[src/rtl/cpu_pkg.sv]
// Shared types and instruction field helpers for the 8-bit CPU sequencer.
package cpu_pkg;

  typedef enum logic [1:0] {
    OP_ONE  = 2'b00,
    OP_ADD  = 2'b01,
    OP_SUB  = 2'b10,
    OP_SWAP = 2'b11
  } op_t;

  typedef enum logic [2:0] {
    ST_IDLE,
    ST_FETCH,
    ST_DECODE,
    ST_READ,
    ST_EXEC,
    ST_WB,
    ST_WB2,
    ST_HALT
  } seq_state_t;

  localparam logic [7:0] INSTR_HALT = 8'h00;

  function automatic op_t get_op(input logic [7:0] instr);
    return op_t'(instr[7:6]);
  endfunction

  function automatic logic [2:0] get_ra(input logic [7:0] instr);
    return instr[5:3];
  endfunction

  function automatic logic [2:0] get_rb(input logic [7:0] instr);
    return instr[2:0];
  endfunction

endpackage

[src/rtl/instr_decode.sv]
// Combinational split of the latched instruction into op, register fields and class bits.
module instr_decode
  import cpu_pkg::*;
(
  input  logic [7:0] instr,
  output logic [1:0] op,
  output logic [2:0] ra,
  output logic [2:0] rb,
  output logic       is_halt,
  output logic       is_swap,
  output logic       writes_flag
);

  assign op          = get_op(instr);
  assign ra          = get_ra(instr);
  assign rb          = get_rb(instr);
  assign is_halt     = (instr == INSTR_HALT);
  assign is_swap     = (get_op(instr) == OP_SWAP);
  // SWAP only moves data, so it leaves the zero flag alone
  assign writes_flag = !is_swap;

endmodule

[src/rtl/cpu_sequencer.sv]
// Fetch/decode/read/execute/writeback sequencer; owns PC, zero flag and halt state.
//   state  | meaning
//   IDLE   | waiting for start
//   FETCH  | mem_req high at PC until mem_ack
//   DECODE | halt check, RF read addresses presented
//   READ   | capture RF read data into a_q/b_q
//   EXEC   | capture ALU result, update zero flag
//   WB     | write r[ra]; SWAP continues to WB2
//   WB2    | SWAP second write r[rb]
//   HALT   | absorbing until reset
module cpu_sequencer
  import cpu_pkg::*;
#(
  parameter int              PC_W     = 8,
  parameter logic [PC_W-1:0] RESET_PC = '0
) (
  input  logic            clk,
  input  logic            rst_n,
  input  logic            start,
  output logic [PC_W-1:0] mem_addr,
  output logic            mem_req,
  input  logic            mem_ack,
  input  logic [7:0]      mem_rdata,
  output logic [2:0]      rf_raddr_a,
  output logic [2:0]      rf_raddr_b,
  input  logic [7:0]      rf_rdata_a,
  input  logic [7:0]      rf_rdata_b,
  output logic [1:0]      alu_op,
  output logic [7:0]      alu_a,
  output logic [7:0]      alu_b,
  input  logic [7:0]      alu_y,
  output logic            rf_we,
  output logic [2:0]      rf_waddr,
  output logic [7:0]      rf_wdata,
  output logic            flag_zero,
  output logic            busy,
  output logic            halted
);

  seq_state_t      state, state_next;
  logic [PC_W-1:0] pc;
  logic [7:0]      instr_q, a_q, b_q, res_q;
  logic [1:0]      op;
  logic [2:0]      ra, rb;
  logic            is_halt, is_swap, writes_flag;

  instr_decode u_decode (
    .instr       (instr_q),
    .op          (op),
    .ra          (ra),
    .rb          (rb),
    .is_halt     (is_halt),
    .is_swap     (is_swap),
    .writes_flag (writes_flag)
  );

  always_comb begin
    state_next = state;
    case (state)
      ST_IDLE:   if (start) state_next = ST_FETCH;
      ST_FETCH:  if (mem_ack) state_next = ST_DECODE;
      ST_DECODE: state_next = is_halt ? ST_HALT : ST_READ;
      ST_READ:   state_next = ST_EXEC;
      ST_EXEC:   state_next = ST_WB;
      ST_WB:     state_next = is_swap ? ST_WB2 : ST_FETCH;
      ST_WB2:    state_next = ST_FETCH;
      ST_HALT:   state_next = ST_HALT;
      default:   state_next = ST_IDLE;
    endcase
  end

  always_ff @(posedge clk or negedge rst_n) begin
    if (!rst_n) begin
      state     <= ST_IDLE;
      pc        <= RESET_PC;
      instr_q   <= '0;
      a_q       <= '0;
      b_q       <= '0;
      res_q     <= '0;
      flag_zero <= 1'b0;
    end else begin
      state <= state_next;
      case (state)
        ST_FETCH: if (mem_ack) instr_q <= mem_rdata;
        ST_READ: begin
          a_q <= rf_rdata_a;
          b_q <= rf_rdata_b;
        end
        ST_EXEC: begin
          res_q <= alu_y;
          if (writes_flag) flag_zero <= (alu_y == 8'h00);
        end
        ST_WB:   if (!is_swap) pc <= pc + PC_W'(1);
        ST_WB2:  pc <= pc + PC_W'(1);
        default: ;
      endcase
    end
  end

  // Every output below depends only on registered state and latches
  assign mem_addr   = pc;
  assign mem_req    = (state == ST_FETCH);
  assign rf_raddr_a = ra;
  assign rf_raddr_b = rb;
  assign alu_op     = op;
  assign alu_a      = a_q;
  assign alu_b      = b_q;
  assign rf_we      = (state == ST_WB) || (state == ST_WB2);
  assign rf_waddr   = (state == ST_WB2) ? rb : ra;
  assign rf_wdata   = (state == ST_WB2) ? a_q : (is_swap ? b_q : res_q);
  assign busy       = (state != ST_IDLE) && (state != ST_HALT);
  assign halted     = (state == ST_HALT);

endmodule

[config.mk]
export PLATFORM = asap7
export DESIGN_NAME = cpu_sequencer
export DESIGN_NICKNAME = d
export VERILOG_FILES = /design/src/rtl/cpu_pkg.sv /design/src/rtl/instr_decode.sv /design/src/rtl/cpu_sequencer.sv
export SDC_FILE = /design/constraint.sdc
export NUM_CORES = 1
export LEC_CHECK = 0
export ABC_AREA = 1
export BUFFER_PORTS_ARGS = -buffer_cell BUFx4_ASAP7_75t_R
export CAP_MARGIN = 15
export CELL_PAD_IN_SITES_DETAIL_PLACEMENT = 0
export CELL_PAD_IN_SITES_GLOBAL_PLACEMENT = 1
export CORE_AREA = 2 2 11.4 13.5
export CORNER = BC
export CTS_CLUSTER_DIAMETER = 20
export DETAILED_ROUTE_END_ITERATION = 7
export DIE_AREA = 0 0 13.4 15.5
export PLACE_DENSITY_LB_ADDON = 0.08
export SETUP_SLACK_MARGIN = 2.0
export SLEW_MARGIN = 20
export SYNTH_ARGS = -nofsm -noshare
export SYNTH_HDL_FRONTEND = slang
export SYNTH_SLANG_ARGS = --single-unit
[constraint.sdc]
# times in ps, capacitances in fF
create_clock -name clk -period 581 [get_ports clk]
set_clock_uncertainty 10 [all_clocks]
set_input_delay 87.15 -clock clk [delete_from_list [all_inputs] [get_ports clk]]
set_output_delay 87.15 -clock clk [all_outputs]
set_load 2 [all_outputs]
==> flow_metrics.tcl, run 1 <==
set metrics [dict create \
    rows 42 \
    yosysSeqAreaShare 0.461 \
    setup_tns_ps 0 \
    wl_um 906 \
    clock_latency_ps 42 \
    synth_top_area_share 0.461 \
    io_buffers 83 \
    path_clk_slew_ps 19 \
    timing_worst_setup_path_type "flop to output port" \
    vias_per_cell 5.84 \
    grt_pass1_wl_um 1410 \
    finalCriticalPeriod_ps 403 \
    ys_types 27 \
    regArea_um2 16.7 \
    multi_input_area_um2 16.4 \
    h-tree-depth 2 \
    place_hpwl_um 717 \
    synth-warning-count 1 \
    cts_made_buffers 5 \
    die_h_um 15.5 \
    worstPathRequired_ps 484 \
    max_freq_mhz 2480 \
    synth_top_area_cell "DFFASRHQNx1" \
    vias 2721 \
    io_pins 84 \
    ys_ff_latch 44 \
    setup_viol 0 \
    final_nets 417 \
    synth_area_um2 36.2 \
    layoutNonFillerInstCount 466 \
    syn_inst 260 \
    slew_violations 0 \
    synth_top_flop_cell "DFFASRHQNx1" \
    power.density_nw_per_um2 14400 \
    cts_setup_buffers 0 \
    cts-resized-gates 0 \
    synth_common_cells "DFFASRHQNx1 (44), AO21x1 (37), INVx1 (37)" \
    wl_per_cell_um 1.94 \
    yosysMostFrequentCell "DFFASRHQNx1" \
    async_reset_ff_frac 1.00 \
    hold_buffers 0 \
    finalCritPeriodShare 0.694 \
    diodes 0 \
    hold_viol_final 0 \
    ant_nets 0 \
    worstPathArrival_ps 306 \
    clkSinkCount 44 \
    synth_area_per_cell_um2 0.139 \
    clock-root-buffer "BUFx4" \
    cts_tree "built" \
    vdd_drop_max_mv 3.99 \
    coreArea_um2 106 \
    die-area_um2 208 \
    run_status "finished, final reports clean" \
    fillers 614 \
    endpoint_kind "output port" \
    leakage_uw 0.0237 \
    drive_above_1_share 0.309 \
    grt_max_degree 45 \
    grt_pass1_vias 2591 \
    route.detailed.drc 0 \
    initial_core_util 0.342 \
    grt_overflow 0 \
    yosys-top-cells-area "DFFASRHQNx1 (46%), AO21x1 (8.9%), AND3x1 (6.8%)" \
    die_w_um 13.4 \
    rsz0062_at_grt "false" \
    tightestPinTransition_ps 155 \
    holdPathStages 1 \
    placed_cells 458 \
    routabilityCongestion 0.527 \
    timing.slew.headroom 0.515 \
    cts.path.max_buffers 2 \
    worstSetupStartpointType "flop" \
    drt-initial-drc-count 57 \
    maxCapViolations 0 \
    r2r_cells 4 \
    drt_pass1_iterations 4 \
    grt_use_total 0.0526 \
    syn_to_final_growth_pct 34.5 \
    min_path_type "flop to flop" \
    crit_fanout 22 \
]
logic make-up (layout without fill, tap and decap cells):
| logic type | after synthesis | after routing | share of synthesized area |
|---|---|---|---|
| AOI/OAI and AO/OA | 68 | 68 | 0.194 |
| buffers and inverters | 51 | 130 | 0.0850 |
| other | 1 | 44 | 0.00121 |
| and+or+nand+nor | 92 | 92 | 0.242 |
| xor gates and xnor gates | 4 | 4 | 0.0177 |
| DFF | 44 | 44 | 0.461 |
where the power goes:
part / switching [µW] / internal [µW]
clock: 37.5 / 35.4
sequential: 48.1 / 176
combinational: 195 / 210
stage by stage:
stage | instance area (µm²) | util | hold slack, ps | total power (µW) | worst slack (ps)
finish | 48.7 | 0.460 | 37.2 | 702 | 178
global route | 48.7 | 0.460 | 39.0 | 733 | 163
CTS | 48.7 | 0.460 | 37.4 | 711 | 177
detailed placement | 47.8 | 0.451 | 37.2 | 638 | 227
global placement | 47.8 | 0.451 | 35.5 | 637 | 226
floorplan | 38.1 | - | 33.9 | 505 | 323
final cells by class:
| class | instances | area share |
|---|---|---|
| inverter | 39 | 0.0383 |
| multi-input combinational | 164 | 0.337 |
| tap | 84 | 0.0503 |
| sequential | 44 | 0.343 |
| clock inverter | 1 | 0.00150 |
| clock buffer | 7 | 0.0168 |
| timing repair buffer | 83 | 0.174 |
| tie | 44 | 0.0395 |
path summary, 6_finish.rpt:
path | endpoint | start | slack [ps]
setup / recovery | rf_waddr[1] | state[2] | 178
hold / removal | mem_addr[1] | mem_addr[1] | 37
setup reg to reg | mem_addr[6] | state[2] | 267
hold reg to reg | mem_addr[1] | mem_addr[1] | 37
max in group asynchronous | instr_q[2] | rst_n | 490
min in group asynchronous | alu_a[5] | rst_n | 44
routing by layer:
layer | GRT usage | up-vias | part of all wire | wire [µm]
M7 | 0 | - | 0 | 0
M6 | 0 | 0 | 0 | 0
M5 | 0.0241 | 2 | 0.062 | 56
M4 | 0.0286 | 56 | 0.096 | 87
M3 | 0.0947 | 135 | 0.45 | 407
M2 | 0.112 | 1485 | 0.39 | 355
M1 | - | 1043 | - | -
worst max-delay path: stages (launching register included):
cell and delay (ps):
DFFASRHQNx1 109, NOR3x1 98, AO21x1 32, BUFx4 20
placed cells by master, fill, tap and decap left out:
cell type and instances:
AND2x2 4, AND2x4 1, AND3x1 28, AND4x1 1, AO21x1 37, AOI211x1 1, AOI21x1 5, AOI22x1 9
BUFx12 1, BUFx2 1, BUFx4 88, DFFASRHQNx1 44, INVx1 37, INVx3 1, INVx5 1, INVx8 1
NAND2x1 20, NAND2x2 2, NAND3x1 2, NOR2x1 26, NOR2x2 3, NOR3x1 2, OA21x2 11, OAI21x1 5
OR4x1 3, TIEHIx1 44, XNOR2x2 1, XOR2x2 3
state kept, by name, summed over array words and instances (netlist names):
name       flops
res_q          8
state          3
instr_q        8
mem_addr       8
alu_a          8
alu_b          8
flag_zero      1
(Power assumes the default switching activity.)
==> run 2, diff against run 1 <==
==> constraint.sdc (replaced) <==
# times in ps, capacitances in fF
create_clock -name clk -period 353 [get_ports clk]
set_clock_uncertainty 10 [all_clocks]
set_input_delay 52.95 -clock clk [delete_from_list [all_inputs] [get_ports clk]]
set_output_delay 52.95 -clock clk [all_outputs]
set_load 2 [all_outputs]
==> run 2 against run 1 <==
  * First-iteration DRC count fell by 42%
  * Critical path depth increased by 1
  * Power up 68%
  * Setup slack worse by 130 ps
  * Sequential share of layout area fell by 0.25 points
  * Hold slack worse by 30 ps
  * Routed wire length rose by 0.44%
  * Die area did not move
  * Sequential power grew 58%
==> flow_metrics.tcl, run 2 (same netlist as run 1, synthesis figures left out) <==
set metrics [dict create \
    vias_per_cell 5.80 \
    wl_per_cell_um 1.94 \
    wl_m3_um 397 \
    final_util 0.463 \
    cts.path.max_buffers 2 \
    hold_viol_final 0 \
    layout_commonest_cell "BUFx4" \
    max_freq_mhz 3300 \
    routabilityCongestion 0.520 \
    total_power_uw 1180 \
    run_status "finished, final reports clean" \
    setup_tns_ps 0 \
    cts-resized-gates 0 \
    route.detailed.drc 0 \
    coreArea_um2 106 \
    vias 2716 \
    grt_use_total 0.0536 \
    maxCapViolations 0 \
    clkSinkCount 44 \
    busiest_layer "M2" \
    crit_fanout 15 \
    hold_buffers 0 \
    io_buffers 83 \
    grtUsagem4 0.0299 \
    clock_latency_ps 43 \
    syn_to_final_growth_pct 35.5 \
    regArea_um2 16.7 \
    worstPathRequired_ps 290 \
    layout_common_cells "BUFx4 (88), DFFASRHQNx1 (44), TIEHIx1 (44)" \
    wl_um 910 \
    worst-r2r-setup-slack_ps 107 \
    place_hpwl_um 700 \
    die-area_um2 208 \
    final_nets 419 \
    drt-initial-drc-count 33 \
    fillers 603 \
    leakage_uw 0.0241 \
    use_m2 0.116 \
    drt_pass1_iterations 4 \
    grtUsagem3 0.0954 \
    m4_length_um 87 \
    worstReg2RegStart "state[1]" \
    cts_setup_buffers 0 \
    power.density_nw_per_um2 24000 \
    cp-startpoint "state[1]" \
    rows 42 \
    timing_worst_setup_path_type "flop to output port" \
    finalCriticalPeriod_ps 303 \
    grt_max_degree 45 \
    grt_pass1_vias 2585 \
    slew_violations 0 \
    tightestPinTransition_ps 137 \
    finalCritPeriodShare 0.859 \
    h-tree-depth 2 \
    clock-root-buffer "BUFx4" \
    cts_tree "built" \
    layoutNonFillerInstCount 468 \
    grt_pass1_wl_um 1410 \
    die_w_um 13.4 \
    vdd_drop_max_mv 5.94 \
    timing.slew.headroom 0.571 \
    cts_made_buffers 5 \
    min_path_type "primary input to asynchronous set/reset pin" \
    rr_endpoint "mem_addr[6]" \
    r2r_cells 4 \
    worstPathArrival_ps 240 \
    ant_nets 0 \
    grt_overflow 0 \
    multi_input_area_um2 16.4 \
    diodes 0 \
    die_h_um 15.5 \
    drive_above_1_share 0.313 \
    placed_cells 460 \
    path_clk_slew_ps 20 \
    wirelength_m2_um 369 \
    worstSetupStartpointType "flop" \
    io_pins 84 \
    initial_core_util 0.342 \
    rsz0062_at_grt "false" \
    endpoint_kind "output port" \
    setup_viol 0 \
]
-- run 2: worst max-delay path by stage --
stage                        endpoint  slack, ps  depth (start not counted)
final                     rf_waddr[0]         50                          4
after global routing      rf_wdata[0]         41                          3
after CTS                 rf_waddr[0]         47                          4
after detailed placement  rf_waddr[0]         97                          4
after global placement    rf_waddr[2]         98                          3
after floorplan           rf_waddr[0]        129                          3
-- run 2: area by class of cell --
cell class | count | share of cell area
sequential | 44 | 0.340
tie | 44 | 0.0392
clock inverter | 1 | 0.00208
clock buffer | 7 | 0.0199
multi-input combinational | 164 | 0.334
timing repair buffer | 85 | 0.176
tap | 84 | 0.0499
inverter | 39 | 0.0380
-- run 2: layer usage --
metal  vias to the layer above  part of all wire
M6                           0                 0
M1                        1047                 -
M2                        1471              0.41
M4                          50             0.096
M7                           -                 0
M5                           2             0.059
M3                         146              0.44
-- run 2: where the power goes --
| part | total (µW) | switching (µW) | internal, µW | leakage, µW |
|---|---|---|---|---|
| combinational | 682 | 336 | 346 | 0.0182 |
| clock | 141 | 66.5 | 74.5 | 0.000919 |
| sequential | 355 | 65.2 | 290 | 0.00492 |
| total | 1180 | 467 | 711 | 0.0241 |
-- run 2: worst max-delay path: stages (launching register included) --
cell and delay (ps):
DFFASRHQNx1 70, NOR3x1 73, NOR2x1 18, AO21x1 15, BUFx4 19
-- run 2: metrics by stage --
step,area (µm²),setup WS (ps),hold WS (ps)
5_1_grt,49.0,40.9,4.36
4_1_cts,49.0,46.6,12.0
2_1_floorplan,38.1,129,26.0
6_report,49.0,49.7,7.18
3_5_place_dp,48.0,96.8,36.0
3_3_place_gp,48.0,97.7,35.1
